===== config.mk =====
export PLATFORM = ihp-sg13g2
export DESIGN_NAME = eth_rx_payload_extract
export DESIGN_NICKNAME = d
export VERILOG_FILES = /design/src/rtl/eth_rx_payload_extract.sv
export SDC_FILE = /design/constraint.sdc
export NUM_CORES = 1
export LEC_CHECK = 0
export BUFFER_PORTS_ARGS = -buffer_cell sg13g2_buf_4
export CAP_MARGIN = 20
export CORE_MARGIN = 35
export CORE_UTILIZATION = 60
export DETAILED_ROUTE_END_ITERATION = 10
export PLACE_DENSITY_LB_ADDON = 0.12
export REMOVE_ABC_BUFFERS = 1
export SYNTH_ARGS = -nofsm -noshare
export SYNTH_HDL_FRONTEND = slang
export SYNTH_SLANG_ARGS = --single-unit

===== constraint.sdc =====
create_clock -name eth_clk -period 3.1 [get_ports eth_clk]
set_clock_uncertainty 0.05 [all_clocks]
set_input_delay 0.155 -clock eth_clk [delete_from_list [all_inputs] [get_ports eth_clk]]
set_output_delay 0.155 -clock eth_clk [all_outputs]
set_load 0.005 [all_outputs]

===== src/rtl/eth_rx_payload_extract.sv =====
// MII RX payload extractor: preamble/SFD detect, header skip, nibble-to-byte assembly, FCS strip.
// Optional CRC-32 frame check when CRC_CHECK_EN is defined.
//
// state      | meaning
// -----------+------------------------------------------------------------
// S_IDLE     | waiting for first preamble nibble
// S_PREAMBLE | receiving 0x5 nibbles, waiting for SFD (0xD)
// S_HEADER   | skipping HDR_BYTES header bytes
// S_PAYLOAD  | assembling bytes through the 4-byte FCS delay line
// S_DROP     | malformed preamble, ignore until RX_DV falls
module eth_rx_payload_extract #(
  parameter int HDR_BYTES = 42,
  parameter int LEN_W     = 11
) (
  input  logic             eth_clk,
  input  logic             rst,
  input  logic [3:0]       nibble,
  input  logic             nibble_valid,
  output logic [7:0]       data,
  output logic             data_valid,
  output logic             data_first,
  output logic             frame_done,
  output logic             frame_err,
  output logic [LEN_W-1:0] payload_len
);

  localparam int              HC_W     = $clog2(HDR_BYTES + 1);
  localparam logic [HC_W-1:0] HDR_LAST = HC_W'(HDR_BYTES - 1);
  localparam logic [LEN_W-1:0] LEN_MAX = '1;

  typedef enum logic [2:0] {
    S_IDLE,
    S_PREAMBLE,
    S_HEADER,
    S_PAYLOAD,
    S_DROP
  } state_t;

  state_t            state, state_next;
  logic              phase;
  logic [3:0]        low_nib;
  logic [HC_W-1:0]   hdr_cnt;
  logic [7:0]        dl [4];
  logic [2:0]        dl_cnt;
  logic [LEN_W-1:0]  len_cnt;
  logic              first_pend;

  logic              sfd;
  logic              byte_done;
  logic              eof;
  logic              in_frame;
  logic              push;
  logic              emit;
  logic              len_err;
  logic              crc_bad;
  logic [7:0]        cur_byte;

  assign in_frame = (state == S_HEADER) || (state == S_PAYLOAD);
  assign cur_byte = {nibble, low_nib};
  assign push     = byte_done && (state == S_PAYLOAD);
  assign emit     = push && (dl_cnt == 3'd4);
  assign len_err  = phase || (state == S_HEADER) || (dl_cnt != 3'd4);

  always_comb begin
    state_next = state;
    sfd        = 1'b0;
    byte_done  = 1'b0;
    eof        = 1'b0;
    case (state)
      S_IDLE: begin
        if (nibble_valid)
          state_next = (nibble == 4'h5) ? S_PREAMBLE : S_DROP;
      end
      S_PREAMBLE: begin
        if (!nibble_valid) begin
          state_next = S_IDLE;
        end else if (nibble == 4'hD) begin
          state_next = S_HEADER;
          sfd        = 1'b1;
        end else if (nibble != 4'h5) begin
          state_next = S_DROP;
        end
      end
      S_HEADER: begin
        if (!nibble_valid) begin
          eof        = 1'b1;
          state_next = S_IDLE;
        end else if (phase) begin
          byte_done = 1'b1;
          if (hdr_cnt == '0)
            state_next = S_PAYLOAD;
        end
      end
      S_PAYLOAD: begin
        if (!nibble_valid) begin
          eof        = 1'b1;
          state_next = S_IDLE;
        end else if (phase) begin
          byte_done = 1'b1;
        end
      end
      S_DROP: begin
        if (!nibble_valid)
          state_next = S_IDLE;
      end
      default: state_next = S_IDLE;
    endcase
  end

`ifdef CRC_CHECK_EN
  localparam logic [31:0] CRC_POLY    = 32'hEDB8_8320;
  localparam logic [31:0] CRC_RESIDUE = 32'hDEBB_20E3;

  logic [31:0] crc, crc_upd;

  // Reflected CRC, one nibble per cycle, LSB first; no final inversion so the
  // register lands on the fixed residue when the FCS is included.
  always_comb begin
    crc_upd = crc;
    for (int i = 0; i < 4; i++) begin
      if (crc_upd[0] ^ nibble[i])
        crc_upd = (crc_upd >> 1) ^ CRC_POLY;
      else
        crc_upd = crc_upd >> 1;
    end
  end

  always_ff @(posedge eth_clk) begin
    if (rst)
      crc <= '1;
    else if (sfd)
      crc <= '1;
    else if (in_frame && nibble_valid)
      crc <= crc_upd;
  end

  assign crc_bad = (crc != CRC_RESIDUE);
`else
  assign crc_bad = 1'b0;
`endif

  always_ff @(posedge eth_clk) begin
    if (rst) begin
      state       <= S_IDLE;
      phase       <= 1'b0;
      low_nib     <= '0;
      hdr_cnt     <= '0;
      dl_cnt      <= '0;
      len_cnt     <= '0;
      first_pend  <= 1'b0;
      for (int i = 0; i < 4; i++) dl[i] <= '0;
      data        <= '0;
      data_valid  <= 1'b0;
      data_first  <= 1'b0;
      frame_done  <= 1'b0;
      frame_err   <= 1'b0;
      payload_len <= '0;
    end else begin
      state      <= state_next;
      data_valid <= 1'b0;
      data_first <= 1'b0;
      frame_done <= 1'b0;

      if (sfd) begin
        phase      <= 1'b0;
        hdr_cnt    <= HDR_LAST;
        dl_cnt     <= '0;
        len_cnt    <= '0;
        first_pend <= 1'b1;
      end

      if (in_frame && nibble_valid) begin
        phase <= ~phase;
        if (!phase)
          low_nib <= nibble;
      end

      if (byte_done && (state == S_HEADER) && (hdr_cnt != '0))
        hdr_cnt <= hdr_cnt - 1'b1;

      // Oldest entry lives in dl[3]; it leaves only when a newer byte proves it is not FCS.
      if (push) begin
        dl[3] <= dl[2];
        dl[2] <= dl[1];
        dl[1] <= dl[0];
        dl[0] <= cur_byte;
        if (dl_cnt != 3'd4)
          dl_cnt <= dl_cnt + 3'd1;
      end

      if (emit) begin
        data       <= dl[3];
        data_valid <= 1'b1;
        data_first <= first_pend;
        first_pend <= 1'b0;
        if (len_cnt != LEN_MAX)
          len_cnt <= len_cnt + LEN_W'(1);
      end

      if (eof) begin
        frame_done  <= 1'b1;
        frame_err   <= len_err || crc_bad;
        payload_len <= len_err ? '0 : len_cnt;
        dl_cnt      <= '0;
        phase       <= 1'b0;
        first_pend  <= 1'b0;
      end
    end
  end

endmodule

Yosys cells after proc, flatten, opt, wreduce, memory -nomap -nowiden

Memories as Yosys holds them, arrays and structs flattened. A register that Yosys moved wholly into a read port is not among the register bits.
Index checks and enable logic that the tools add are counted.

Flip-flop bits (word level): 44
Latch bits: 0
Bits in writable memories: 32
ROM bits: 0
Bits of input ports: 7
Memories kept: 1

Memory list:

| name | depth | width | rd ports | clocked after memory_dff | write ports | RTL line | RTL |
|---|---|---|---|---|---|---|---|
| dl   | 4     | 8     | 4        | 1                        | 4           | 43       | `logic [7:0] dl [4];` |

$add $sub $neg: 3
Multiply operators: 0
Divide/modulo/power cells: 0
Magnitude comparators: 0
Equal/unequal tests: 15
Shift operators: 0
Multiplexer cells: 40
Bitwise logic cells: 6
Reduce and logical (&&, ||, !) cells: 20

Operators with widths:

| kind                  | number |
|---|---|
| $mux 11               | 4 |
| $mux 3                | 12 |
| $mux 8                | 4 |
| $mux 1                | 17 |
| $mux 6                | 2 |
| $pmux 3 s4            | 1 |
| $add 11x1->11 const B | 1 |
| $ne 11x11->1 const B  | 1 |
| $reduce_or 2->1       | 4 |
| $eq 3x2->1 const B    | 2 |
| $eq 3x3->1 const B    | 2 |
| $logic_not 6->1       | 1 |
| $ne 3x3->1 const B    | 2 |
| $reduce_bool 6->1     | 1 |
| $sub 6x1->6 const B   | 1 |
| $logic_and 1x1->1     | 5 |
| $reduce_and 5->1      | 1 |
| $eq 4x3->1 const B    | 1 |
| $eq 4x4->1 const B    | 1 |
| $ne 2x2->1 const B    | 2 |
| $ne 4x3->1 const B    | 1 |
| $ne 4x4->1 const B    | 1 |
| $or 1x1->1            | 4 |
| $reduce_bool 2->1     | 2 |
| other kinds (8)       | 11 |

Longest topological paths before layout

Gate-level depths: netlist of the first run.

Word-level depth: 8
Gate-level depth with buffers: 7

Worst setup path after synthesis of the first run

OpenSTA, ideal clock, no wires.

Kind: reg2reg
From: reg state[1]
To: reg len_cnt[7]
Library setup time: 0.138 ns
Data arrival time: 0.995 ns
Data required time: 2.912 ns
Setup slack: 1.917 ns
Stages on the path, launching flop included: 8
Buffers on the path: 2
Clock period less this slack: 1.183 ns
Path through: dfrbpq_1 -> nand3b_1 -> buf_4 -> or4_1 -> buf_4 -> nor3_2 -> nand3b_1 -> a221oi_1

Word-level cells in the longest chain between the ends: 6

Ends and longest elaborated chain:

| what                                 | RTL line | RTL |
|---|---|---|
| start: declaration                   | 39       | `state_t state, state_next;` |
| start signal: assignment             | 159      | `state <= state_next;` |
| $eq 3x2->1, on equally long branches | 69, 60   |  |
| $reduce_or 2->1 (no line)            | --       |  |
| $mux 1                               | --       |  |
| $logic_and 1x1->1                    | 60       | `assign push = byte_done && (state == S_PAYLOAD);` |
| $logic_and 1x1->1                    | 61       | `assign emit = push && (dl_cnt == 3'd4);` |
| $mux 11 (*)                          | 191      | `if (emit) begin` |
| end signal: assignment               | 197      | `len_cnt <= len_cnt + LEN_W'(1);` |
| end: declaration                     | 45       | `logic [LEN_W-1:0] len_cnt;` |

Mark *: on every way between the ends. The rest lies on a longest branch, timed or not.
A chain may end at the register's enable or synchronous reset.

==> results.py, run 1 <==
metrics = {
    "outcome": {
        "outcome": "complete, but fails checks",
        "violations": "fanout limit",
    },
    "clock_network": {
        "htree_levels": 4,
        "cts_made_buffers": 17,
        "clkSlewWorstSetupHoldPaths_ns": 0.03,
        "root_buffer": "buf_4",
        "cts_tree": "built",
        "cts.repair.resized": 0,
        "clk_latency_ns": 0.33,
        "clock_sinks": 84,
        "clockBufferDepth": 2,
    },
    "sta": {
        "setup_slack_ns": 1.38,
        "slew_violations": 0,
        "setup_viol": 0,
        "worst_pin_slew_ns": 0.664,
        "post-route-min-period_ns": 1.72,
        "tns_ns": 0,
        "fanout_violations": 1,
        "fmax_ghz": 0.582,
        "worst_hold_slack_ns": 0.0678,
        "period_share_pct": 55.4,
        "relSlewSlack_pct": 73.5,
        "hold_violations": 0,
        "rsz0062_at_grt": "false",
    },
    "drt": {
        "drt_first_pass_iters": 7,
        "drcViolationCount": 0,
        "metal2Wirelength_mm": 5.98,
        "drt_iter0_markers": 130,
        "via_per_inst": 5.33,
        "dr_total_vias": 2938,
        "ant_nets": 0,
        "topRoutingLayerUsed": "Metal4",
        "drt-total-wl_mm": 10.6,
        "dr_wl_metal4_um": 227,
        "wl_per_cell_um": 19.3,
        "wl_metal3_mm": 4.42,
    },
    "layout": {
        "design_area_um2": 8380,
        "drive_above_1_share_pct": 9.07,
        "fillCellCount": 492,
        "layout_commonest_cell": "nand2_1",
        "antennaDiodeCount": 0,
        "regArea_um2": 4120,
        "area_growth_pct": 22.8,
        "stdcell_count": 551,
        "mostFrequentLayoutCells": "nand2_1 (111), dfrbpq_1 (84), tiehi (84), a21oi_1 (56), buf_4 (30)",
        "multiInputGateArea_um2": 2440,
        "final_nets": 548,
    },
    "critical_path": {
        "critPathSlowestCell": "dlygate4sd3_1",
        "critPathKind": "in2reg",
        "cp_common_cell": "buf_1",
        "critPathCaptureType": "register",
        "start_kind": "input port",
        "worstPathCellList": "dlygate4sd3_1 > buf_4 > nand3b_1 > nor3_1 > buf_1 > buf_1 > buf_1 > buf_1 > nand2_1 > a21oi_1",
        "crit_buf_inv": 6,
        "cp_data_required_time_ns": 3.25,
        "crit_fanout": 8,
        "arrival_ns": 1.86,
        "crit_family": "buffers and inverters",
        "cp_slowest_stage_delay_ns": 0.35,
    },
    "place": {
        "io_buffers": 29,
        "pre_cts_ws_ns": 1.49,
        "hpwl_mm": 8.33,
        "post_dp_cell_area_um2": 7840,
        "dp_cells": 517,
        "gp_congestion": 0.479,
    },
    "synthesis": {
        "syn-instance-count": 403,
        "netlist_area_um2": 6820,
        "synth-seq-cells": 84,
        "avgSynthCellArea_um2": 16.9,
        "synth_cell_type_count": 30,
        "ys_seq_area_share_pct": 60.3,
        "yosysWarningCount": 1,
    },
    "hold_path": {
        "min_path_type": "in2reg",
    },
    "floorplanning": {
        "rows": 27,
        "ios": 30,
        "core_um2": 10900,
        "dieArea_um2": 31200,
        "dieWidth_um": 177,
        "start_util_pct": 62.7,
        "die_y_um": 177,
        "num_tap_cells": 0,
    },
    "global_routing": {
        "grt_pass1_wl_mm": 17.8,
        "grt_pass1_vias": 2959,
        "antenna_found_initial": 0,
        "overflow": 0,
        "grtUsageTotal_pct": 4.84,
        "grt_max_degree": 17,
    },
    "pwr": {
        "leakage_nw": 194,
        "peakVddDrop_v": 0.00334,
        "power_density_nw_per_um2": 260,
    },
    "run": {
        "cap_violations": 0,
    },
}
[final cells by class]
class                   count  area share (%)
tie cells                  84            7.28
flip-flops and latches     84            49.1
inverters                  14           0.910
multi-input cells         282            29.2
clock buffers              17            4.68
clock inverters            12           0.780
repair buffers             58            8.08
[power by group]
part           internal (mW)  total [mW]  switching, mW
clock network          0.400       0.672          0.272
registers               1.47        1.47       0.000565
logic                 0.0126      0.0413         0.0286
total                   1.88        2.18          0.301
[sequential cells by signal, summed over array words and instances, names as in the netlist]
name         flops
dl_cnt           3
frame_err        1
low_nib          4
data_valid       1
payload_len     11
first_pend       1
phase            1
data             8
len_cnt         11
data_first       1
dl              32
state            3
frame_done       1
hdr_cnt          6
[synthesized netlist by cell type]
| cell type | number | area, um^2 |
|---|---|---|
| inv_1 | 14 | 76.2 |
| or4_1 | 4 | 58.1 |
| mux2_1 | 1 | 18.1 |
| a221oi_1 | 1 | 14.5 |
| xor2_1 | 1 | 14.5 |
| nand3b_1 | 5 | 63.5 |
| buf_4 | 2 | 29.0 |
| and2_1 | 3 | 27.2 |
| a22oi_1 | 2 | 21.7 |
| nand3_1 | 7 | 63.5 |
| nor4_1 | 9 | 98.0 |
| and3_1 | 1 | 12.7 |
| tiehi | 1 | 7.26 |
| buf_2 | 3 | 27.2 |
| nor4_2 | 1 | 21.8 |
| or2_1 | 2 | 18.1 |
| buf_1 | 17 | 123 |
| o21ai_1 | 25 | 227 |
| nor2_1 | 26 | 189 |
| nor2b_1 | 1 | 9.07 |
| nor3_1 | 7 | 63.5 |
| xnor2_1 | 1 | 14.5 |
| nor2_2 | 1 | 10.9 |
| dfrbpq_1 | 84 | 4120 |
| a21oi_1 | 56 | 508 |
| nand2b_1 | 11 | 99.8 |
| or3_1 | 2 | 25.4 |
| nand2_1 | 111 | 806 |
| nor3_2 | 2 | 32.7 |
| a21o_1 | 2 | 25.4 |
[metal layers]
metal,vias up,track usage [%]
Metal2,1280,12.7
Metal1,1609,-
Metal5,-,0
Metal3,49,7.25
Metal4,0,0
[stage by stage]
step,util (%),power [mW]
2_1_floorplan,-,1.50
3_3_place_gp,72.1,1.52
3_5_place_dp,72.1,1.52
4_1_cts,77.0,2.19
5_1_grt,77.0,2.24
6_report,77.0,2.18
[cell families (layout without fill, tap and decap cells)]
family / after synthesis / after routing / synth area share (%)
simple gates: 193 / 193 / 23.4
compound gates: 86 / 86 / 11.7
flops: 84 / 84 / 60.3
buf+inv: 36 / 101 / 3.75
xor+xnor: 2 / 2 / 0.426
other cells: 1 / 84 / 0.106
mux: 1 / 1 / 0.266
[timing repair]
item / in CTS / in global routing
hold buffers: 5 / 0
setup buffers: 0 / 0
endpoints found under the hold margin: 10 / 0
[path summary, 6_finish.rpt]
kind / from / to / slack, ns / depth (start not counted)
worst max register to register: phase / dl[3][5] / 1.41 / 8
worst min register to register: payload_len[8] / payload_len[8] / 0.23 / 2
worst min-delay path: rst / dl[0][2] / 0.07 / 3
worst max-delay path: nibble_valid / dl[3][5] / 1.38 / 10
[tightest hold or removal path, cell delays in order]
cell and delay, ns:
buf_4 0.07, buf_1 0.13, a21oi_1 0.05
Power figures use the tool's default switching activity.
==> inputs of run 2 (changes only) <==
--- a/config.mk
+++ b/config.mk
@@ -8,7 +8,7 @@
 export BUFFER_PORTS_ARGS = -buffer_cell sg13g2_buf_4
 export CAP_MARGIN = 20
 export CORE_MARGIN = 35
-export CORE_UTILIZATION = 60
+export CORE_UTILIZATION = 59
 export DETAILED_ROUTE_END_ITERATION = 10
 export PLACE_DENSITY_LB_ADDON = 0.12
 export REMOVE_ABC_BUFFERS = 1
==> constraint.sdc (replaced) <==
create_clock -name eth_clk -period 1.8 [get_ports eth_clk]
set_clock_uncertainty 0.05 [all_clocks]
set_input_delay 0.09 -clock eth_clk [delete_from_list [all_inputs] [get_ports eth_clk]]
set_output_delay 0.09 -clock eth_clk [all_outputs]
set_load 0.005 [all_outputs]
==> results.py, run 2 (synthesis gave the netlist of run 1 again) <==
metrics = {
    "pwr": {
        "leakage_nw": 197,
        "peakVddDrop_v": 0.00903,
        "switching_share_pct": 14.0,
        "cell_internal_pwr_mw": 3.24,
        "power_density_nw_per_um2": 448,
        "switching_power_mw": 0.528,
        "power_frac_seq_pct": 67.1,
        "pwr-share-clk_pct": 31.0,
        "p_total_mw": 3.77,
        "p_comb_share_pct": 1.9,
    },
    "critical_path": {
        "critPathSlowestCell": "nor3_1",
        "cp_data_required_time_ns": 1.96,
        "reg2regPathDepth": 6,
        "start_kind": "register",
        "crit_fanout": 8,
        "rrSetupSlack_ns": 0.27,
        "timing.rr.end": "dl[0][1]",
        "critPathKind": "reg2reg",
        "arrival_ns": 1.69,
        "reg2reg_from": "state[1]",
        "critPathCaptureType": "register",
        "cp_slowest_stage_delay_ns": 0.34,
        "worstPathCellList": "nand3b_1 > nor3_1 > buf_2 > buf_1 > nand2_1 > a21oi_1",
    },
    "clock_network": {
        "htree_levels": 4,
        "cts_setup_buffers": 0,
        "clk_latency_ns": 0.33,
        "clock_sinks": 84,
        "root_buffer": "buf_4",
        "clkSlewWorstSetupHoldPaths_ns": 0.03,
        "clockBufferDepth": 2,
        "cts_made_buffers": 17,
        "cts_tree": "built",
    },
    "layout": {
        "mostFrequentLayoutCells": "nand2_1 (111), dfrbpq_1 (84), tiehi (84), a21oi_1 (56), buf_4 (30)",
        "antennaDiodeCount": 0,
        "largest_register_ffs": 32,
        "fin_util_pct": 77.0,
        "drive_above_1_share_pct": 9.76,
        "design_area_um2": 8410,
        "regMostFlops": "dl",
        "area_growth_pct": 23.3,
        "reg_top3": "dl x32, len_cnt x11, payload_len x11",
        "final_nets": 550,
        "layout_commonest_cell": "nand2_1",
    },
    "global_routing": {
        "antenna_found_initial": 0,
        "use_metal3_pct": 7.40,
        "grtUsageTotal_pct": 4.91,
        "grt_pass1_vias": 3025,
        "use_metal2_pct": 12.8,
        "use_metal4_pct": 0,
        "overflow": 0,
        "grt_max_degree": 17,
        "grt_pass1_wl_mm": 17.9,
        "grt-busiest-layer": "Metal2",
    },
    "hold_path": {
        "holdCritStartpoint": "first_pend",
        "min_path_type": "reg2reg",
        "hold_path_end": "data_first",
        "whs_path_depth": 1,
    },
    "floorplanning": {
        "num_tap_cells": 0,
        "start_util_pct": 62.4,
        "ios": 30,
        "rows": 27,
        "core_um2": 10900,
        "dieArea_um2": 31500,
        "dieWidth_um": 178,
        "die_y_um": 178,
    },
    "sta": {
        "setup_viol": 0,
        "fmax_ghz": 0.653,
        "worst_pin_slew_ns": 0.339,
        "slew_violations": 0,
        "relSlewSlack_pct": 86.5,
        "setup_slack_ns": 0.268,
        "rsz0062_at_grt": "false",
        "post-route-min-period_ns": 1.53,
        "period_share_pct": 85.1,
        "fanout_violations": 1,
        "worst_hold_slack_ns": 0.229,
        "hold_violations": 0,
    },
    "place": {
        "post_dp_cell_area_um2": 7850,
        "io_buffers": 29,
        "hpwl_mm": 8.52,
        "pre_cts_ws_ns": 0.293,
        "gp_congestion": 0.491,
    },
    "outcome": {
        "outcome": "complete, but fails checks",
        "violations": "fanout limit",
    },
    "drt": {
        "dr_total_vias": 3003,
        "ant_nets": 0,
        "drt_first_pass_iters": 4,
        "wl_per_cell_um": 20.0,
        "via_per_inst": 5.43,
        "drcViolationCount": 0,
        "drt_iter0_markers": 158,
        "drt-total-wl_mm": 11.0,
    },
    "run": {
        "cap_violations": 0,
    },
}
-- run 2: cell count changes in the layout (fill, tap and decap cells not counted) --
cell / previous run / this run
buf_1: 24 / 21
buf_2: 0 / 4
dlygate4sd3_1: 5 / 6
-- run 2: worst max-delay path by stage --
stage	end	slack [ns]	from	depth (start not counted)
floorplan	dl_cnt[1]	-0.33	state[1]	5
global placement	dl[0][1]	0.35	state[1]	6
detailed placement	dl[0][0]	0.29	state[1]	6
CTS	dl[0][1]	0.28	state[1]	6
global route	dl[0][1]	0.14	state[1]	6
finish	dl[0][1]	0.27	state[1]	6
-- run 2: per-layer routing --
| metal | part of all wire [%] | wire length (um) |
|---|---|---|
| Metal2 | 57 | 6240 |
| Metal3 | 42 | 4590 |
| Metal4 | 1.8 | 202 |
| Metal5 | 0 | 0 |
-- run 2: per-stage QoR --
stage	TNS [ns]	std cells
final	0	553
after global routing	0	553
after CTS	0	553
after detailed placement	0	518
after global placement	0	518
after floorplan	-7.09	464
-- run 2: worst max-delay path, delay by kind of cell, from the launching register on --
family | cells | cell delay, ns
flip-flops | 1 | 0.22
AO/OA/AOI/OAI | 1 | 0.08
buffers and inverters | 2 | 0.40
AND/OR/NAND/NOR | 3 | 0.66
-- run 2: area by class of cell --
type,count,area [um^2]
Inverter,14,76.2
Timing Repair Buffer,60,708
Multi-Input combinational cell,282,2440
Clock buffer,17,392
Tie cell,84,610
Fill cell,494,2520
Sequential cell,84,4120
Clock inverter,12,65.3
-- run 2: power groups by stage --
stage	logic, mW	clock network [mW]	registers (mW)
CTS	0.0673	1.19	2.52
global route	0.0799	1.26	2.52
global placement	0.0584	0	2.55
finish	0.0717	1.17	2.53
floorplan	0.0290	0	2.55
detailed placement	0.0589	0	2.55
-- run 2: repair_timing --
item / in CTS / in global routing
hold endpoints to repair: 19 / 0
gates resized for setup: 0 / 0
endpoints found under the setup margin: 0 / 0
hold buffers: 6 / 0
==> inputs of run 3 (changes only) <==
==> constraint.sdc (replaced) <==
create_clock -name eth_clk -period 1.8 [get_ports eth_clk]
set_clock_uncertainty 0.05 [all_clocks]
set_input_delay 0.36 -clock eth_clk [delete_from_list [all_inputs] [get_ports eth_clk]]
set_output_delay 0.36 -clock eth_clk [all_outputs]
set_load 0.005 [all_outputs]
==> results.py, run 3 (synthesis gave the netlist of run 1 again) <==
metrics = {
    "drt": {
        "drt_iter0_markers": 170,
        "dr_total_vias": 2957,
        "drt_first_pass_iters": 4,
        "wl_per_cell_um": 20.1,
        "via_per_inst": 5.39,
        "drt-total-wl_mm": 11.0,
        "ant_nets": 0,
        "drcViolationCount": 0,
    },
    "critical_path": {
        "start_kind": "register",
        "cp_slowest_stage_delay_ns": 0.23,
        "critPathSlowestCell": "dfrbpq_1",
        "critPathKind": "reg2reg",
        "cp_common_cell": "buf_1",
        "critPathCaptureType": "register",
        "worstPathCellList": "nand3b_1 > buf_1 > nor3_1 > buf_1 > buf_1 > nand2_1 > a21oi_1",
        "cp_data_required_time_ns": 1.95,
        "crit_fanout": 8,
        "arrival_ns": 1.63,
    },
    "layout": {
        "reg_top3": "dl x32, len_cnt x11, payload_len x11",
        "mostFrequentLayoutCells": "nand2_1 (111), dfrbpq_1 (84), tiehi (84), a21oi_1 (56), buf_4 (30)",
        "fillCellCount": 506,
        "drive_above_1_share_pct": 9.11,
        "fin_util_pct": 76.1,
        "multiInputGateArea_um2": 2440,
        "layout_commonest_cell": "nand2_1",
        "regMostFlops": "dl",
        "final_nets": 546,
        "regArea_um2": 4120,
        "area_growth_pct": 21.9,
        "largest_register_ffs": 32,
        "design_area_um2": 8320,
        "antennaDiodeCount": 0,
        "stdcell_count": 549,
    },
    "pwr": {
        "peakVddDrop_v": 0.0113,
        "cell_internal_pwr_mw": 3.23,
        "pwr-share-clk_pct": 31.2,
        "leakage_nw": 199,
        "switching_power_mw": 0.535,
        "switching_share_pct": 14.2,
        "power_density_nw_per_um2": 453,
        "p_total_mw": 3.76,
        "power_frac_seq_pct": 67.1,
        "p_comb_share_pct": 1.7,
    },
    "clock_network": {
        "cts_made_buffers": 17,
        "cts_setup_buffers": 0,
        "cts.repair.resized": 0,
        "clock_sinks": 84,
        "root_buffer": "buf_4",
        "cts_tree": "built",
        "clkSlewWorstSetupHoldPaths_ns": 0.04,
        "clockBufferDepth": 2,
        "cts.hold.buffers_added": 0,
        "htree_levels": 4,
        "clk_latency_ns": 0.33,
    },
    "run": {
        "cap_violations": 0,
    },
    "sta": {
        "worst_hold_slack_ns": 0.140,
        "post-route-min-period_ns": 1.48,
        "period_share_pct": 82.0,
        "hold_violations": 0,
        "rsz0062_at_grt": "false",
        "fanout_violations": 1,
        "setup_slack_ns": 0.323,
        "slew_violations": 0,
        "fmax_ghz": 0.677,
        "worst_pin_slew_ns": 0.259,
        "setup_viol": 0,
        "tns_ns": 0,
        "relSlewSlack_pct": 89.7,
    },
    "floorplanning": {
        "ios": 30,
        "start_util_pct": 62.4,
        "rows": 27,
        "dieArea_um2": 31500,
        "dieWidth_um": 178,
        "core_um2": 10900,
        "num_tap_cells": 0,
        "die_y_um": 178,
    },
    "global_routing": {
        "overflow": 0,
        "grt_pass1_vias": 2957,
        "grtUsageTotal_pct": 5.00,
        "antenna_found_initial": 0,
        "grt_pass1_wl_mm": 18.4,
        "grt_max_degree": 17,
    },
    "outcome": {
        "outcome": "complete, but fails checks",
        "violations": "fanout limit",
    },
    "place": {
        "hpwl_mm": 8.47,
        "pre_cts_ws_ns": 0.129,
        "gp_congestion": 0.491,
        "post_dp_cell_area_um2": 7860,
        "io_buffers": 29,
        "dp_cells": 520,
    },
    "hold_path": {
        "min_path_type": "in2reg",
    },
}
[run 3: changes by cell type in the layout (fill, tap and decap cells not counted)]
cell,change
buf_1,+6
dlygate4sd3_1,-6
buf_2,-4
[run 3: cell type report]
type	count	area share (%)
timing repair buffer	56	7.42
clock buffer	17	4.71
clock inverter	12	0.785
sequential	84	49.5
tie	84	7.33
inverter	14	0.916
multi-input combinational	282	29.4
[run 3: final timing paths]
check	cells after the start	slack, ns	startpoint	to
worst max-delay path	7	0.32	state[1]	dl[3][7]
worst min-delay path	3	0.14	nibble_valid	state[2]
worst max register to register	7	0.32	state[1]	dl[3][7]
worst min register to register	2	0.24	payload_len[2]	payload_len[2]
[run 3: power groups by stage]
stage               sequential (mW)  clock, mW  combinational, mW
floorplan                      2.55          0             0.0290
global placement               2.55          0             0.0582
detailed placement             2.55          0             0.0595
CTS                            2.52       1.20             0.0598
global route                   2.52       1.27             0.0726
finish                         2.53       1.18             0.0633
[run 3: critical path: cells and delay by family (launching register included)]
kind / cells / cell delay (ns)
AOI/OAI and AO/OA: 1 / 0.08
buffers and inverters: 3 / 0.54
DFF: 1 / 0.23
and+or+nand+nor: 3 / 0.45
[run 3: per-layer routing]
| layer | vias up | GRT usage [%] | routed length [um] |
|---|---|---|---|
| Metal5 | - | 0 | 0 |
| Metal1 | 1611 | - | - |
| Metal3 | 61 | 7.64 | 4740 |
| Metal2 | 1285 | 12.9 | 6050 |
| Metal4 | 0 | 0 | 251 |
